## config.mk

```make
export PLATFORM = asap7
export DESIGN_NAME = fp_addsub_seq_flat
export DESIGN_NICKNAME = d
export VERILOG_FILES = /design/src/rtl/fp_addsub_if.sv /design/src/rtl/fp_addsub_seq_if.sv /design/src/rtl/fp_addsub_seq.sv /design/src/flat_wrapper.sv
export SDC_FILE = /design/constraint.sdc
export NUM_CORES = 1
export LEC_CHECK = 0
export BUFFER_PORTS_ARGS = -buffer_cell BUFx2_ASAP7_75t_R
export CAP_MARGIN = 5
export CORE_MARGIN = 2.5
export CORE_UTILIZATION = 45
export CORNER = BC
export DETAILED_ROUTE_END_ITERATION = 6
export SYNTH_ARGS = -nofsm -noshare
export SYNTH_HDL_FRONTEND = slang
export SYNTH_SLANG_ARGS = --single-unit
```

## constraint.sdc

```tcl
# times in ps, capacitances in fF
create_clock -name clk -period 585 [get_ports clk]
set_clock_uncertainty 5 [all_clocks]
set_input_delay 29.25 -clock clk [delete_from_list [all_inputs] [get_ports clk]]
set_output_delay 29.25 -clock clk [all_outputs]
set_load 5 [all_outputs]
```

## src/rtl/fp_addsub_if.sv

```systemverilog
// The fp_addsub_seq handshake interface is declared in fp_addsub_seq_if.sv.
// This file carries no declarations of its own.

```

## src/rtl/fp_addsub_seq_if.sv

```systemverilog
// Handshake bundle for fp_addsub_seq: operand request channel and result channel.
// The master side supplies operands and accepts results; the slave side is the adder.
interface fp_addsub_seq_if #(
    parameter int EXP_W = 8,
    parameter int MAN_W = 23
);
    localparam int W = 1 + EXP_W + MAN_W;

    logic         in_valid;
    logic         in_ready;
    logic [W-1:0] a;
    logic [W-1:0] b;
    logic         op_sub;
    logic         out_valid;
    logic         out_ready;
    logic [W-1:0] result;
    logic         flag_overflow;
    logic         flag_underflow;
    logic         flag_inexact;
    logic         flag_invalid;
    logic         busy;

    modport master (
        output in_valid, a, b, op_sub, out_ready,
        input  in_ready, out_valid, result,
        input  flag_overflow, flag_underflow, flag_inexact, flag_invalid, busy
    );

    modport slave (
        input  in_valid, a, b, op_sub, out_ready,
        output in_ready, out_valid, result,
        output flag_overflow, flag_underflow, flag_inexact, flag_invalid, busy
    );
endinterface

```

## src/rtl/fp_addsub_seq.sv

```systemverilog
// Sequential IEEE-style floating-point adder/subtractor with flush-to-zero inputs,
// 1-bit/cycle alignment and normalisation, and round-to-nearest-even.
module fp_addsub_seq #(
    parameter int EXP_W = 8,
    parameter int MAN_W = 23
) (
    input logic           clk,
    input logic           rst,
    fp_addsub_seq_if.slave bus
);
    localparam int W  = 1 + EXP_W + MAN_W;
    localparam int M  = MAN_W + 5;
    localparam int EW = EXP_W + 1;
    localparam logic [EW-1:0] EXP_MAX   = {1'b0, {EXP_W{1'b1}}};
    localparam logic [EW-1:0] ALIGN_CAP = EW'(MAN_W + 3);
    localparam logic [W-1:0]  QNAN      = {1'b0, {EXP_W{1'b1}}, 1'b1, {(MAN_W-1){1'b0}}};

    typedef enum logic [2:0] {
        S_IDLE, S_ALIGN, S_ADD, S_NORM, S_ROUND, S_DONE
    } state_t;

    // Returns {carry, hidden, frac} after the RNE increment of {hidden, frac, G, R, S}.
    function automatic logic [MAN_W+1:0] round_rne(input logic [MAN_W+3:0] m);
        logic inc;
        inc = m[2] & (m[1] | m[0] | m[3]);
        return {1'b0, m[MAN_W+3:3]} + {{(MAN_W+1){1'b0}}, inc};
    endfunction

    function automatic logic [W-1:0] inf_word(input logic s);
        return {s, {EXP_W{1'b1}}, {MAN_W{1'b0}}};
    endfunction

    state_t          state_q, state_d;
    logic            out_valid_q, out_valid_d;
    logic [W-1:0]    result_q, result_d;
    logic            ovf_q, ovf_d, unf_q, unf_d, inx_q, inx_d, inv_q, inv_d;
    logic            in_ready_q, in_ready_d, busy_q, busy_d;

    logic            sign_a_q, sign_a_d, sign_b_q, sign_b_d;
    logic [EW-1:0]   exp_a_q, exp_a_d, exp_b_q, exp_b_d;
    logic [M-1:0]    man_a_q, man_a_d, man_b_q, man_b_d;

    logic               a_s, b_s, a_inf, b_inf, a_zero, b_zero, swap;
    logic [EXP_W-1:0]   a_e, b_e;
    logic [MAN_W-1:0]   a_f, b_f;
    logic [MAN_W+1:0]   rnd;
    logic [EW-1:0]      exp_r;
    logic [MAN_W-1:0]   frac_r;

    assign a_s    = bus.a[W-1];
    assign a_e    = bus.a[W-2:MAN_W];
    assign a_f    = bus.a[MAN_W-1:0];
    assign b_s    = bus.b[W-1] ^ bus.op_sub;
    assign b_e    = bus.b[W-2:MAN_W];
    assign b_f    = bus.b[MAN_W-1:0];
    assign a_inf  = &a_e;
    assign b_inf  = &b_e;
    assign a_zero = ~|a_e;
    assign b_zero = ~|b_e;
    assign swap   = {b_e, b_f} > {a_e, a_f};

    always_comb begin
        state_d     = state_q;
        out_valid_d = out_valid_q;
        result_d    = result_q;
        ovf_d       = ovf_q;
        unf_d       = unf_q;
        inx_d       = inx_q;
        inv_d       = inv_q;
        sign_a_d    = sign_a_q;
        sign_b_d    = sign_b_q;
        exp_a_d     = exp_a_q;
        exp_b_d     = exp_b_q;
        man_a_d     = man_a_q;
        man_b_d     = man_b_q;
        rnd         = round_rne(man_a_q[M-2:0]);
        exp_r       = rnd[MAN_W+1] ? exp_a_q + EW'(1) : exp_a_q;
        frac_r      = rnd[MAN_W+1] ? rnd[MAN_W:1] : rnd[MAN_W-1:0];

        case (state_q)
            S_IDLE: begin
                if (bus.in_valid && in_ready_q) begin
                    ovf_d = 1'b0;
                    unf_d = 1'b0;
                    inx_d = 1'b0;
                    inv_d = 1'b0;
                    if (a_inf || b_inf) begin
                        if (a_inf && b_inf && (a_s != b_s)) begin
                            result_d = QNAN;
                            inv_d    = 1'b1;
                        end else begin
                            result_d = inf_word(a_inf ? a_s : b_s);
                        end
                        out_valid_d = 1'b1;
                        state_d     = S_DONE;
                    end else if (a_zero || b_zero) begin
                        if (a_zero && b_zero) result_d = {a_s & b_s, {(W-1){1'b0}}};
                        else if (a_zero)      result_d = {b_s, b_e, b_f};
                        else                  result_d = bus.a;
                        out_valid_d = 1'b1;
                        state_d     = S_DONE;
                    end else begin
                        sign_a_d = swap ? b_s : a_s;
                        sign_b_d = swap ? a_s : b_s;
                        exp_a_d  = {1'b0, swap ? b_e : a_e};
                        exp_b_d  = {1'b0, swap ? a_e : b_e};
                        man_a_d  = {2'b01, swap ? b_f : a_f, 3'b000};
                        man_b_d  = {2'b01, swap ? a_f : b_f, 3'b000};
                        state_d  = S_ALIGN;
                    end
                end
            end
            S_ALIGN: begin
                if (exp_b_q == exp_a_q) begin
                    state_d = S_ADD;
                end else if ((exp_a_q - exp_b_q) > ALIGN_CAP) begin
                    // B lies entirely below the sticky position
                    man_b_d = {{(M-1){1'b0}}, |man_b_q};
                    exp_b_d = exp_a_q;
                end else begin
                    man_b_d = {1'b0, man_b_q[M-1:2], man_b_q[1] | man_b_q[0]};
                    exp_b_d = exp_b_q + EW'(1);
                end
            end
            S_ADD: begin
                man_a_d = (sign_a_q == sign_b_q) ? man_a_q + man_b_q : man_a_q - man_b_q;
                state_d = S_NORM;
            end
            S_NORM: begin
                if (man_a_q[M-1]) begin
                    man_a_d = {1'b0, man_a_q[M-1:2], man_a_q[1] | man_a_q[0]};
                    exp_a_d = exp_a_q + EW'(1);
                    state_d = S_ROUND;
                end else if (man_a_q == '0) begin
                    result_d    = '0;
                    out_valid_d = 1'b1;
                    state_d     = S_DONE;
                end else if (!man_a_q[M-2]) begin
                    if (exp_a_q > EW'(1)) begin
                        man_a_d = {man_a_q[M-2:0], 1'b0};
                        exp_a_d = exp_a_q - EW'(1);
                    end else begin
                        result_d    = {sign_a_q, {(W-1){1'b0}}};
                        unf_d       = 1'b1;
                        out_valid_d = 1'b1;
                        state_d     = S_DONE;
                    end
                end else begin
                    state_d = S_ROUND;
                end
            end
            S_ROUND: begin
                if (exp_r >= EXP_MAX) begin
                    result_d = inf_word(sign_a_q);
                    ovf_d    = 1'b1;
                    inx_d    = 1'b1;
                end else begin
                    result_d = {sign_a_q, exp_r[EXP_W-1:0], frac_r};
                    inx_d    = |man_a_q[2:0];
                end
                out_valid_d = 1'b1;
                state_d     = S_DONE;
            end
            S_DONE: begin
                if (bus.out_ready) begin
                    out_valid_d = 1'b0;
                    state_d     = S_IDLE;
                end
            end
            default: state_d = S_IDLE;
        endcase

        in_ready_d = (state_d == S_IDLE);
        busy_d     = (state_d != S_IDLE);
    end

    always_ff @(posedge clk or negedge rst) begin
        if (!rst) begin
            state_q     <= S_IDLE;
            out_valid_q <= 1'b0;
            result_q    <= '0;
            ovf_q       <= 1'b0;
            unf_q       <= 1'b0;
            inx_q       <= 1'b0;
            inv_q       <= 1'b0;
            in_ready_q  <= 1'b1;
            busy_q      <= 1'b0;
        end else begin
            state_q     <= state_d;
            out_valid_q <= out_valid_d;
            result_q    <= result_d;
            ovf_q       <= ovf_d;
            unf_q       <= unf_d;
            inx_q       <= inx_d;
            inv_q       <= inv_d;
            in_ready_q  <= in_ready_d;
            busy_q      <= busy_d;
        end
    end

    // Working operands are only meaningful once the controller has loaded them.
    always_ff @(posedge clk) begin
        sign_a_q <= sign_a_d;
        sign_b_q <= sign_b_d;
        exp_a_q  <= exp_a_d;
        exp_b_q  <= exp_b_d;
        man_a_q  <= man_a_d;
        man_b_q  <= man_b_d;
    end

    assign bus.in_ready       = in_ready_q;
    assign bus.busy           = busy_q;
    assign bus.out_valid      = out_valid_q;
    assign bus.result         = result_q;
    assign bus.flag_overflow  = ovf_q;
    assign bus.flag_underflow = unf_q;
    assign bus.flag_inexact   = inx_q;
    assign bus.flag_invalid   = inv_q;
endmodule

```

## src/flat_wrapper.sv

```systemverilog
// flat-port wrapper written by rule: the top's interface ports become plain ports
module fp_addsub_seq_flat 
#(
    parameter int EXP_W = 8,
    parameter int MAN_W = 23
)
  (clk, rst, bus_in_valid, bus_a, bus_b, bus_op_sub, bus_out_ready, bus_in_ready, bus_out_valid, bus_result, bus_flag_overflow, bus_flag_underflow, bus_flag_inexact, bus_flag_invalid, bus_busy);
  fp_addsub_seq_if #(.EXP_W(EXP_W), .MAN_W(MAN_W)) bus_i ();
  input logic clk;
  input logic rst;
  input wire logic [$bits(bus_i.in_valid)-1:0] bus_in_valid;
  input wire logic [$bits(bus_i.a)-1:0] bus_a;
  input wire logic [$bits(bus_i.b)-1:0] bus_b;
  input wire logic [$bits(bus_i.op_sub)-1:0] bus_op_sub;
  input wire logic [$bits(bus_i.out_ready)-1:0] bus_out_ready;
  output wire logic [$bits(bus_i.in_ready)-1:0] bus_in_ready;
  output wire logic [$bits(bus_i.out_valid)-1:0] bus_out_valid;
  output wire logic [$bits(bus_i.result)-1:0] bus_result;
  output wire logic [$bits(bus_i.flag_overflow)-1:0] bus_flag_overflow;
  output wire logic [$bits(bus_i.flag_underflow)-1:0] bus_flag_underflow;
  output wire logic [$bits(bus_i.flag_inexact)-1:0] bus_flag_inexact;
  output wire logic [$bits(bus_i.flag_invalid)-1:0] bus_flag_invalid;
  output wire logic [$bits(bus_i.busy)-1:0] bus_busy;
  assign bus_i.in_valid = bus_in_valid;
  assign bus_i.a = bus_a;
  assign bus_i.b = bus_b;
  assign bus_i.op_sub = bus_op_sub;
  assign bus_i.out_ready = bus_out_ready;
  assign bus_in_ready = bus_i.in_ready;
  assign bus_out_valid = bus_i.out_valid;
  assign bus_result = bus_i.result;
  assign bus_flag_overflow = bus_i.flag_overflow;
  assign bus_flag_underflow = bus_i.flag_underflow;
  assign bus_flag_inexact = bus_i.flag_inexact;
  assign bus_flag_invalid = bus_i.flag_invalid;
  assign bus_busy = bus_i.busy;
  fp_addsub_seq #(.EXP_W(EXP_W), .MAN_W(MAN_W)) u_core (.clk(clk), .rst(rst), .bus(bus_i));
endmodule
```

==> metrics.md, run 1 <==
| Metric | Value |
|---|---|
| DR vias/cell | `8.81` |
| Ports | `108` |
| Placed instance area | `191 um2` |
| Num CTS Buffers | `17` |
| WP data arrival | `559 ps` |
| Required time of the critical path | `631 ps` |
| Startpoint types | `flip-flop` |
| Clk Latency, worst-skew pair | `65 ps` |
| Starting Density | `0.457` |
| Routed WL | `5370 um` |
| Pins Over Slew Limit | `0` |
| Clock transition at path regs | `12 ps` |
| Max stage delay cell, worst path | `OR5x1` |
| Routed via count | `16100` |
| Yosys reg bits | `117` |
| Setup TNS Final | `0 ps` |
| Seq/Total Area, Yosys | `0.206` |
| Fillers | `2171` |
| Postcts setup bufs | `0` |
| Hpwl dp | `4140 um` |
| Xor/xnor share of the synthesized area | `0.102` |
| Post-Syn Instances | `1562` |
| Post-layout util | `0.493` |
| Share of the synthesized area in the top cell type | `0.119` |
| Synth Cell Area | `184 um2` |
| Cell-by-cell listing of the critical path | `OR5x1, OR4x1, OR4x1, OR4x1, OR5x1, OR5x1, OR3x1, NAND2x1, OR3x1, AND3x4, AO221x1, OA21x2` |
| Power Dens Cells | `23700 nW/um2` |
| VDD IR max | `0.00663 V` |
| Crit path max fanout | `23` |
| Antenna viol nets, final | `0` |
| Layout cell share with drive strength beyond 1 | `0.368` |
| Total design power | `4.70 mW` |
| Area Overhead vs Synth | `7.91%` |
| Complex-gate fraction of the synthesized area | `0.345` |
| Wl on M2 | `2220 um` |
| Die Ht | `25.2 um` |
| Hold_buf cts | `26` |
| Final hold vios | `0` |
| Diodes inserted | `0` |
| Yosys cell types | `43` |
| Synth area leader | `DFFHQNx1` |
| Residual DRC | `0` |
| Nets | `1735` |
| DR WL M4 | `750 um` |
| Buf/Inv on CP | `0` |
| Root Driver | `BUFx4` |
| Adder-Cell Fraction of Synth Area | `0.0223` |
| CP top delay family | `simple AND/OR/NAND/NOR gates` |
| Die Span X | `25.2 um` |
| Max Cap Violations | `0` |
| Gr ovfl total | `0` |
| # setup viols final | `0` |
| Setup crit end kind | `flip-flop` |
| Status | `complete, no violations` |
| Total track usage | `0.0969` |
| Vias in the first global route | `13300` |
| HP Class | `in2reg` |
| Post_cts resized | `0` |
| Core Region | `402 um2` |
| Routed M3 length | `2230 um` |
| Pleak | `122 nW` |
| Measured slew at the worst slew-check pin | `178 ps` |
| Reg area | `37.8 um2` |
| Synth area leaders | `DFFHQNx1, DFFASRHQNx1, AO21x1` |
| Slew margin rel. | `0.442` |
| Avg Cell Area, Syn | `0.118 um2` |
| GPL Wtd Cong | `0.586` |
| Max Clk Rate | `1950 MHz` |
| First-pass GRT wire length | `7860 um` |
| Tmin final | `513 ps` |
| Simple-gate share of the synthesized area | `0.238` |
| Avg WL per Cell | `2.95 um` |
| Ys Warns | `1` |
| CTS tree | `done` |
| Fin crit share | `0.877` |
| Crit path largest cell delay | `62 ps` |
| Detailed Routing Iterations Pass 1 | `4` |
| Largest net degree at the start of global routing | `57` |
| Largest family of logic cells by synthesized area | `compound AO/OA/AOI/OAI gates` |
| Final instance area | `198 um2` |
| Htree depth | `4` |
| Total die area | `636 um2` |
| RSZ-0062 raised after global routing | `false` |
| Row count | `74` |
| CP Class | `reg2reg` |
| Port buffer count | `107` |
| Initial drt markers | `540` |
| Area of the multi-input gates | `130 um2` |
| Clock sink count | `117` |
| Maximum buffer depth of the clock tree | `2` |
-- layer usage --
| layer | up-vias | global-route usage | share of wire |
|---|---|---|---|
| M1 | 5803 | - | - |
| M5 | 4 | 0.0240 | 0.031 |
| M6 | 0 | 0 | 0.00019 |
| M7 | - | 0 | 0 |
| M2 | 8905 | 0.250 | 0.41 |
| M4 | 110 | 0.0375 | 0.14 |
| M3 | 1247 | 0.165 | 0.41 |
-- report_power, final --
part | internal [mW] | switching [mW] | total, mW | leakage [nW]
sequential | 0.561 | 0.213 | 0.774 | 16.7
clock | 0.251 | 0.142 | 0.393 | 5.20
combinational | 1.79 | 1.75 | 3.54 | 100
total | 2.60 | 2.10 | 4.70 | 122
-- synth_stat cells --
library cell / instances
NAND3x1: 6
AO21x1: 181
NOR3x1: 11
AND4x1: 39
OAI22x1: 4
OR2x2: 22
INVx1: 182
BUFx6f: 4
DFFHQNx1: 75
NOR2x1: 33
FAx1: 4
OAI21x1: 46
AO221x1: 61
AO31x2: 10
OA211x2: 31
XNOR2x1: 2
MAJx2: 25
OA31x2: 6
AOI22x1: 18
AND3x1: 68
AO22x1: 9
OA21x2: 77
AND2x2: 124
OR3x1: 67
AOI211x1: 9
NAND2x1: 54
AND5x1: 16
OA222x2: 8
AO211x2: 1
OA22x2: 10
XNOR2x2: 91
AOI221x1: 4
AO32x1: 34
BUFx3: 1
AOI21x1: 25
AND3x4: 1
AO222x2: 8
DFFASRHQNx1: 42
OR4x1: 20
BUFx2: 102
OR5x1: 6
XOR2x2: 24
TIEHIx1: 1
-- sequential cells by signal, summed over array words and instances, names as in the netlist --
| signal | count |
|---|---|
| u_core.man_b_q | 27 |
| u_core.sign_b_q | 1 |
| u_core.exp_a_q | 9 |
| u_core.bus.out_valid | 1 |
| u_core.exp_b_q | 9 |
| u_core.bus.in_ready | 1 |
| u_core.bus.busy | 1 |
| u_core.bus.flag_inexact | 1 |
| u_core.bus.flag_underflow | 1 |
| u_core.sign_a_q | 1 |
| u_core.bus.result | 32 |
| u_core.bus.flag_invalid | 1 |
| u_core.state_q | 3 |
| u_core.bus.flag_overflow | 1 |
| u_core.man_a_q | 28 |
-- layout by cell type, fill, tap and decap left out, drive strengths merged, types with 34 or more instances in the layout --
cell and count:
AND3 69, OAI21 46, XNOR2 93, DFFHQN 75, AO221 61, BUF 173
AND4 39, AND2 124, TIEHI 42, AO32 34, DFFASRHQN 42, NAND2 54
OA21 77, OR3 67, AO21 181, INV 188
-- area by class of cell --
type / instances / area share
Clock inverter: 6 / 0.00220
Sequential cell: 117 / 0.190
Tap cell: 148 / 0.0218
Clock buffer: 26 / 0.0261
Multi-Input combinational cell: 1155 / 0.655
Timing Repair Buffer: 147 / 0.0550
Tie cell: 42 / 0.00926
Inverter: 182 / 0.0401
-- worst min-delay path: cells and delay by family --
family | cells | cell delay [ps]
buffers and inverters | 1 | 14
AOI/OAI and AO/OA | 2 | 37
-- stage by stage --
stage	worst slack [ps]	cells	hold slack [ps]
final	72.1	1823	2.00
after global routing	63.4	1823	1.73
after CTS	78.2	1823	0.286
after detailed placement	83.5	1765	33.5
after global placement	85.4	1765	33.5
after floorplan	109	1603	-1.54
-- worst paths after layout --
check | start | to | slack (ps) | depth (start not counted)
worst min-delay path | bus_b[15] | u_core.man_b_q[18] | 2 | 3
min in group asynchronous | rst | u_core.bus.flag_overflow | 3 | 3
worst max register to register | u_core.man_a_q[4] | u_core.bus.result[0] | 72 | 12
worst min register to register | u_core.bus.flag_overflow | u_core.bus.flag_overflow | 34 | 1
worst max-delay path | u_core.man_a_q[4] | u_core.bus.result[0] | 72 | 12
max in group asynchronous | rst | u_core.bus.result[30] | 512 | 4
-- cells by family after synthesis --
| group | Yosys count |
|---|---|
| buffers and inverters | 289 |
| other | 1 |
| AOI/OAI and AO/OA | 542 |
| and+or+nand+nor | 467 |
| DFF | 117 |
| adders and majority gates | 29 |
| xor gates and xnor gates | 117 |
No activity file was read; power rests on OpenSTA's default activity.
==> inputs of run 2 (changes only) <==
--- a/config.mk
+++ b/config.mk
@@ -5,12 +5,15 @@
 export SDC_FILE = /design/constraint.sdc
 export NUM_CORES = 1
 export LEC_CHECK = 0
+export ABC_AREA = 1
 export BUFFER_PORTS_ARGS = -buffer_cell BUFx2_ASAP7_75t_R
 export CAP_MARGIN = 5
 export CORE_MARGIN = 2.5
 export CORE_UTILIZATION = 45
 export CORNER = BC
 export DETAILED_ROUTE_END_ITERATION = 6
+export REMOVE_ABC_BUFFERS = 1
+export SLEW_MARGIN = 15
 export SYNTH_ARGS = -nofsm -noshare
 export SYNTH_HDL_FRONTEND = slang
 export SYNTH_SLANG_ARGS = --single-unit
==> run 2 against run 1 <==
Cell area up 18%. Register-to-register slack better by 63 ps. Sequential power rose by 1%. Critical path depth is 4 higher. Fmax rose by 14%. Highest routed layer is now M5. Routed wire length up 14%. Largest power group unchanged. Worst setup slack improved by 63 ps. Worst hold slack got worse by 0.71 ps. First-iteration DRC count is 43% lower.
==> metrics.md, run 2 <==
| Metric | Value |
|---|---|
| Status | `complete, no violations` |
| Layout cell share with drive strength beyond 1 | `0.256 (-0.113)` |
| DR WL M4 | `634 um (-15%)` |
| Final instance area | `234 um2 (+18%)` |
| Share of the synthesized area in the top cell type | `0.115 (-0.00410)` |
| Total die area | `717 um2 (+13%)` |
| Most common cell after layout, fill and taps aside | `INVx1` |
| Synth Cell Area | `213 um2 (+16%)` |
| Most frequent cells in the layout | `INVx1, NAND2x1, NOR2x1` |
| Placed instance area | `221 um2 (+16%)` |
| Dominant synthesized flop cell | `DFFHQNx1` |
| Nets | `2181 (+26%)` |
| Max FFs per register | `32 (unchanged)` |
| Residual DRC | `0 (unchanged)` |
| Max Clk Rate | `2220 MHz (+14%)` |
| Synth area leaders | `NAND2x1, DFFHQNx1, NOR2x1` |
| Post_cts resized | `0 (unchanged)` |
| Asr flop ratio synth | `0.359 (unchanged)` |
| Num CTS Buffers | `17 (unchanged)` |
| Slew margin rel. | `0.383 (-0.0598)` |
| Ports | `108 (unchanged)` |
| Clock sink count | `117 (unchanged)` |
| Worst path most repeated cell | `INVx1` |
| Worst reg2reg setup slack | `135 ps (+63 ps)` |
| Crit path largest cell delay | `55 ps (-7 ps)` |
| Root Driver | `BUFx8` |
| Hpwl dp | `4890 um (+18%)` |
| Int Pwr | `2.32 mW (-11%)` |
| HP Class | `in2async` |
| CP Class | `reg2reg` |
| Most common cell in the netlist | `INVx1` |
| CTS tree | `done` |
| Setup TNS Final | `0 ps (unchanged)` |
| Postcts setup bufs | `0 (unchanged)` |
| Yosys reg bits | `117 (unchanged)` |
| Post-Syn Instances | `1958 (+25%)` |
| Yosys cell types | `46 (+7.0%)` |
| Reg area | `37.8 um2 (unchanged)` |
| Fillers | `2564 (+18%)` |
| Max stage delay cell, worst path | `DFFHQNx1` |
| Row count | `79 (+6.8%)` |
| Initial drt markers | `306 (-43%)` |
| WP data arrival | `495 ps (-64 ps)` |
| Diodes inserted | `0 (unchanged)` |
| Gr ovfl total | `0 (unchanged)` |
| Final Worst Setup Slack | `135 ps (+63.0 ps)` |
| Detailed Routing Iterations Pass 1 | `4 (unchanged)` |
| Avg Cell Area, Syn | `0.109 um2 (-7.5%)` |
| Net Sw Frac | `0.540 (+0.0926)` |
| Pins Over Slew Limit | `0 (unchanged)` |
| Setup crit end kind | `flip-flop` |
| # setup viols final | `0 (unchanged)` |
| Area Overhead vs Synth | `9.58%` |
| Routed M3 length | `2940 um (+32%)` |
| Wl on M2 | `2410 um (+8.5%)` |
| Final hold vios | `0 (unchanged)` |
| Maximum buffer depth of the clock tree | `2 (unchanged)` |
| Pre-CTS WS | `142 ps (+58.9 ps)` |
| Required time of the critical path | `630 ps (about the same)` |
| Routed via count | `17500 (+8.6%)` |
| Avg WL per Cell | `2.69 um (-8.7%)` |
| Antenna viol nets, final | `0 (unchanged)` |
| Ys Warns | `1 (unchanged)` |
| Die Ht | `26.8 um (+6.2%)` |
| Port buffer count | `107 (unchanged)` |
| Measured slew at the worst slew-check pin | `198 ps (+19.1 ps)` |
| P_sw | `2.73 mW (+30%)` |
| Die Span X | `26.8 um (+6.2%)` |
| Buf/Inv on CP | `3 (+3)` |
| Vias in the first global route | `15300 (+15%)` |
| Synth area leader | `NAND2x1` |
| Total track usage | `0.101 (+0.00397)` |
| First-pass GRT wire length | `8970 um (+14%)` |
| CP top delay family | `compound AO/OA/AOI/OAI gates` |
| DR vias/cell | `7.66 (-13%)` |
| Crit path max fanout | `18 (-22%)` |
| Starting Density | `0.461 (+0.00372)` |
| GPL Wtd Cong | `0.620 (+5.8%)` |
| Largest net degree at the start of global routing | `64 (+12%)` |
| Clock transition at path regs | `10 ps (-2 ps)` |
| Area of the multi-input gates | `154 um2 (+19%)` |
| RSZ-0062 raised after global routing | `false` |
| Htree depth | `4 (unchanged)` |
| Core Region | `463 um2 (+15%)` |
| Power Dens Cells | `21600 nW/um2 (-8.9%)` |
| Tmin final | `450 ps (-63.0 ps)` |
| Clk pwr share | `0.103 (+0.020)` |
| Clk Latency, worst-skew pair | `62 ps (-3 ps)` |
| Combinational fraction of design power | `0.741 (-0.011)` |
| Pleak | `146 nW (+20%)` |
| Register share of total power | `0.156 (-0.009)` |
| VDD IR max | `0.00646 V (-2.6%)` |
| Seq/Total Area, Yosys | `0.177 (-0.0283)` |
| Startpoint types | `flip-flop` |
| Routed WL | `6130 um (+14%)` |
| Fin crit share | `0.769 (-0.108)` |
| Max Cap Violations | `0 (unchanged)` |
| Cell-by-cell listing of the critical path | `INVx1, OA21x2, AO21x1, FAx1, INVx1, MAJx2, MAJx2, FAx1, OAI21x1, OR4x1, NOR2x1, AND2x2, INVx1, OA21x2, AO21x1, NAND2x1` |
| Top cells by count, synth | `INVx1, NAND2x1, NOR2x1, AOI21x1, AO21x1` |
## run 2: area by class of cell
| type | instances | area share |
|---|---|---|
| multi-input combinational | 1439 | 0.660 |
| sequential | 117 | 0.162 |
| timing repair buffer | 186 | 0.0599 |
| inverter | 305 | 0.0577 |
| clock buffer | 28 | 0.0316 |
| tap | 158 | 0.0197 |
| tie | 42 | 0.00786 |
| clock inverter | 4 | 0.00125 |
## run 2: power by group through the flow
stage               Combinational, mW  Sequential (mW)  Clock (mW)
detailed placement               3.71            0.789           0
global placement                 3.69            0.790           0
finish                           3.74            0.785       0.522
global route                     3.90            0.796       0.536
floorplan                        3.29            0.752           0
CTS                              3.74            0.783       0.525
## run 2: cells by family (layout without fill, tap and decap cells)
kind of cell | Yosys count | after routing | synth area share
adder cells (fa/ha/maj) | 14 | 14 | 0.00998
other | 1 | 42 | 0.000205
buffers and inverters | 401 | 523 | 0.0994
XOR/XNOR | 75 | 75 | 0.0564
flip-flops | 117 | 117 | 0.177
AO/OA/AOI/OAI | 574 | 574 | 0.299
AND/OR/NAND/NOR | 776 | 776 | 0.358
## run 2: per-layer routing
layer,global-route usage,up-vias,part of all wire
M1,-,6622,-
M5,0.0185,0,0.024
M2,0.239,9724,0.39
M3,0.202,996,0.48
M4,0.0282,116,0.10
M7,0,-,0
M6,0,0,0
## run 2: worst register-to-register path, stage by stage (launching register included)
cell and delay, ps:
DFFHQNx1 55, INVx1 24, OA21x2 27, AO21x1 20, FAx1 23, INVx1 12, MAJx2 21, MAJx2 20
FAx1 38, OAI21x1 12, OR4x1 29, NOR2x1 10, AND2x2 39, INVx1 48, OA21x2 28, AO21x1 18
NAND2x1 10
## run 2: final timing paths
| check | startpoint | end | depth (start not counted) |
|---|---|---|---|
| worst max-delay path | u_core.exp_a_q[0] | u_core.man_b_q[10] | 16 |
| worst min register to register | u_core.bus.flag_overflow | u_core.bus.flag_overflow | 1 |
| min in group clk | bus_a[5] | u_core.man_b_q[8] | 4 |
| max in group asynchronous | rst | u_core.bus.in_ready | 2 |
| worst min-delay path | rst | u_core.bus.result[21] | 2 |
| worst max register to register | u_core.exp_a_q[0] | u_core.man_b_q[10] | 16 |
## run 2: metrics by stage
step | util | hold slack (ps) | cells | total power, mW
2_1_floorplan | - | -1.54 | 1903 | 4.04
3_3_place_gp | 0.477 | 33.9 | 2181 | 4.48
3_5_place_dp | 0.478 | 34.0 | 2182 | 4.50
4_1_cts | 0.505 | 0.00767 | 2278 | 5.05
5_1_grt | 0.505 | 0.281 | 2279 | 5.23
6_report | 0.505 | 1.29 | 2279 | 5.05
## run 2: timing repair
item                                   4_1_cts  5_1_grt
setup endpoints to repair                    0        0
endpoints found under the hold margin       82        1
hold buffers                                64        1
==> inputs of run 3 (changes only) <==
==> constraint.sdc (replaced) <==
# times in ps, capacitances in fF
create_clock -name clk -period 460 [get_ports clk]
set_clock_uncertainty 5 [all_clocks]
set_input_delay 23 -clock clk [delete_from_list [all_inputs] [get_ports clk]]
set_output_delay 23 -clock clk [all_outputs]
set_load 5 [all_outputs]
==> run 3 against run 2 <==
Clock power increased by 21%. Worst hold slack improved by 2.6 ps. Non-clock buffer count increased by 46. Worst setup slack got worse by 94 ps. Critical path depth increased by 1. Total power increased by 28%. Sequential cell count unchanged. Die area unchanged. Largest cell class unchanged. First-iteration DRC count decreased by 9.8%. Highest routed layer unchanged. Sequential power increased by 27%.
==> metrics.md, run 3 (synthesis gave the netlist of run 2 again) <==
| Metric | Value |
|---|---|
| Status | `complete, no violations` |
| Total die area | `717 um2 (unchanged)` |
| Max Clk Rate | `2390 MHz (+7.4%)` |
| First-pass GRT wire length | `9060 um (+1.1%)` |
| Min-delay src | `bus_a[12]` |
| Routed via count | `17500 (+0.22%)` |
| DR WL M4 | `666 um (+5.0%)` |
| Postcts setup bufs | `0 (unchanged)` |
| Diodes inserted | `0 (unchanged)` |
| Total design power | `6.44 mW (+28%)` |
| Crit path max fanout | `14 (-4)` |
| Pre-CTS WS | `42.1 ps (-100 ps)` |
| Routed M3 length | `2950 um (+0.41%)` |
| Slew margin rel. | `0.469 (+0.0863)` |
| CP top delay family | `compound AO/OA/AOI/OAI gates` |
| Pins Over Slew Limit | `0 (unchanged)` |
| Num CTS Buffers | `17 (unchanged)` |
| Die Ht | `26.8 um (unchanged)` |
| Antenna viol nets, final | `0 (unchanged)` |
| Fin crit share | `0.911 (+0.141)` |
| Crit path largest cell delay | `51 ps (-3 ps)` |
| GPL Wtd Cong | `0.619 (-0.19%)` |
| Most common cell after layout, fill and taps aside | `INVx1` |
| Worst path most repeated cell | `AO21x1` |
| Initial drt markers | `276 (-9.8%)` |
| Power Dens Cells | `27200 nW/um2 (+26%)` |
| Clock sink count | `117 (unchanged)` |
| Max stage delay cell, worst path | `DFFHQNx1` |
| # setup viols final | `0 (unchanged)` |
| Top sig layer | `M5` |
| VDD IR max | `0.00753 V (+17%)` |
| Starting Density | `0.461 (unchanged)` |
| Layout cell share with drive strength beyond 1 | `0.271 (+0.0158)` |
| Non-Filler Instances | `2325 (+2.0%)` |
| Ports | `108 (unchanged)` |
| Largest net degree at the start of global routing | `64 (unchanged)` |
| Cell-by-cell listing of the critical path | `XNOR2x2, OA21x2, AO21x1, FAx1, INVx1, MAJx2, MAJx2, FAx1, OAI21x1, OR4x1, NOR2x1, BUFx3, INVx1, AO21x1, AO21x1, OA21x2, NAND2x1` |
| Avg WL per Cell | `2.62 um (-2.5%)` |
| Most frequent cells in the layout | `INVx1, NAND2x1, NOR2x1` |
| Setup crit end kind | `flip-flop` |
| Hpwl dp | `4850 um (-0.97%)` |
| RSZ-0062 raised after global routing | `false` |
| Area Overhead vs Synth | `11.0%` |
| FF-to-FF Start | `u_core.exp_a_q[1]` |
| WP data arrival | `463 ps (-31 ps)` |
| DR vias/cell | `7.53 (-1.8%)` |
| Core Region | `463 um2 (unchanged)` |
| Row count | `79 (unchanged)` |
| Final hold vios | `0 (unchanged)` |
| Startpoint types | `flip-flop` |
| Maximum buffer depth of the clock tree | `2 (unchanged)` |
| Setup TNS Final | `0 ps (unchanged)` |
| Detailed Routing Iterations Pass 1 | `4 (unchanged)` |
| Root Driver | `BUFx8` |
| Final Worst Setup Slack | `41.1 ps (-93.9 ps)` |
| Measured slew at the worst slew-check pin | `170 ps (-27.6 ps)` |
| Fillers | `2568 (+0.16%)` |
| Gr ovfl total | `0 (unchanged)` |
| Max Cap Violations | `0 (unchanged)` |
| Htree depth | `4 (unchanged)` |
| Clk Latency, worst-skew pair | `62 ps (about the same)` |
| Placed cells | `2189 (+0.32%)` |
| Die Span X | `26.8 um (unchanged)` |
| Nets | `2227 (+2.1%)` |
| Tmin final | `419 ps (-31.1 ps)` |
| Pleak | `148 nW (+1.2%)` |
| HP Class | `in2reg` |
| Clock transition at path regs | `10 ps (about the same)` |
| Required time of the critical path | `505 ps (-125 ps)` |
| Max FFs per register | `32 (unchanged)` |
| Wl on M2 | `2350 um (-2.7%)` |
| Residual DRC | `0 (unchanged)` |
| Total track usage | `0.102 (+0.00106)` |
| CP startpoint | `u_core.exp_a_q[1]` |
| Buf/Inv on CP | `3 (unchanged)` |
| CTS tree | `done` |
| CP Class | `reg2reg` |
| Port buffer count | `107 (unchanged)` |
| Routed WL | `6100 um (-0.51%)` |
| Vias in the first global route | `15700 (+2.4%)` |
[run 3: cell count changes in the layout (fill, tap and decap cells not counted), sizes merged]
| cell | change |
|---|---|
| INV | +1 |
| BUF | +45 |
[run 3: cell type report]
type                    count  area, um2  area share
multi-input cells        1439        154       0.652
repair buffers            232       17.5      0.0737
inverters                 305       13.5      0.0570
well taps                 158       4.61      0.0195
tie cells                  42       1.84     0.00776
clock buffers              27       6.87      0.0290
flip-flops and latches    117       37.8       0.160
clock inverters             5      0.408     0.00172
[run 3: power breakdown]
part           switching (mW)  leakage (nW)  internal, mW
clock network           0.207          7.03         0.424
logic                    3.00           125          1.81
registers               0.277          16.4         0.719
[run 3: timing repair]
item,4_1_cts,5_1_grt
hold endpoints to repair,120,1
resized for setup,0,0
hold buffers,103,1
[run 3: path summary, 6_finish.rpt]
check	end	slack (ps)	cells past startpoint
max	u_core.exp_b_q[3]	41	17
min	u_core.man_b_q[15]	4	4
max reg2reg	u_core.exp_b_q[3]	41	17
min reg2reg	u_core.man_a_q[15]	35	1
max in group asynchronous	u_core.bus.result[24]	379	4
min in group asynchronous	u_core.bus.result[18]	7	3
[run 3: through the flow]
stage	util	instance area [um2]	hold WS (ps)
after CTS	0.511	237	0.158
after global placement	0.479	222	34.3
after floorplan	-	207	-7.79
after detailed placement	0.479	222	34.3
after global routing	0.511	237	0.275
final	0.511	237	3.91
[run 3: metal layers]
layer,track usage,vias to the layer above
M6,0,0
M7,0,-
M5,0.0180,0
M2,0.239,9667
M3,0.206,1017
M4,0.0302,99
M1,-,6713
[run 3: tightest hold or removal path: stages]
cell and delay (ps):
BUFx2 14, INVx1 17, AO21x1 17, AOI21x1 7
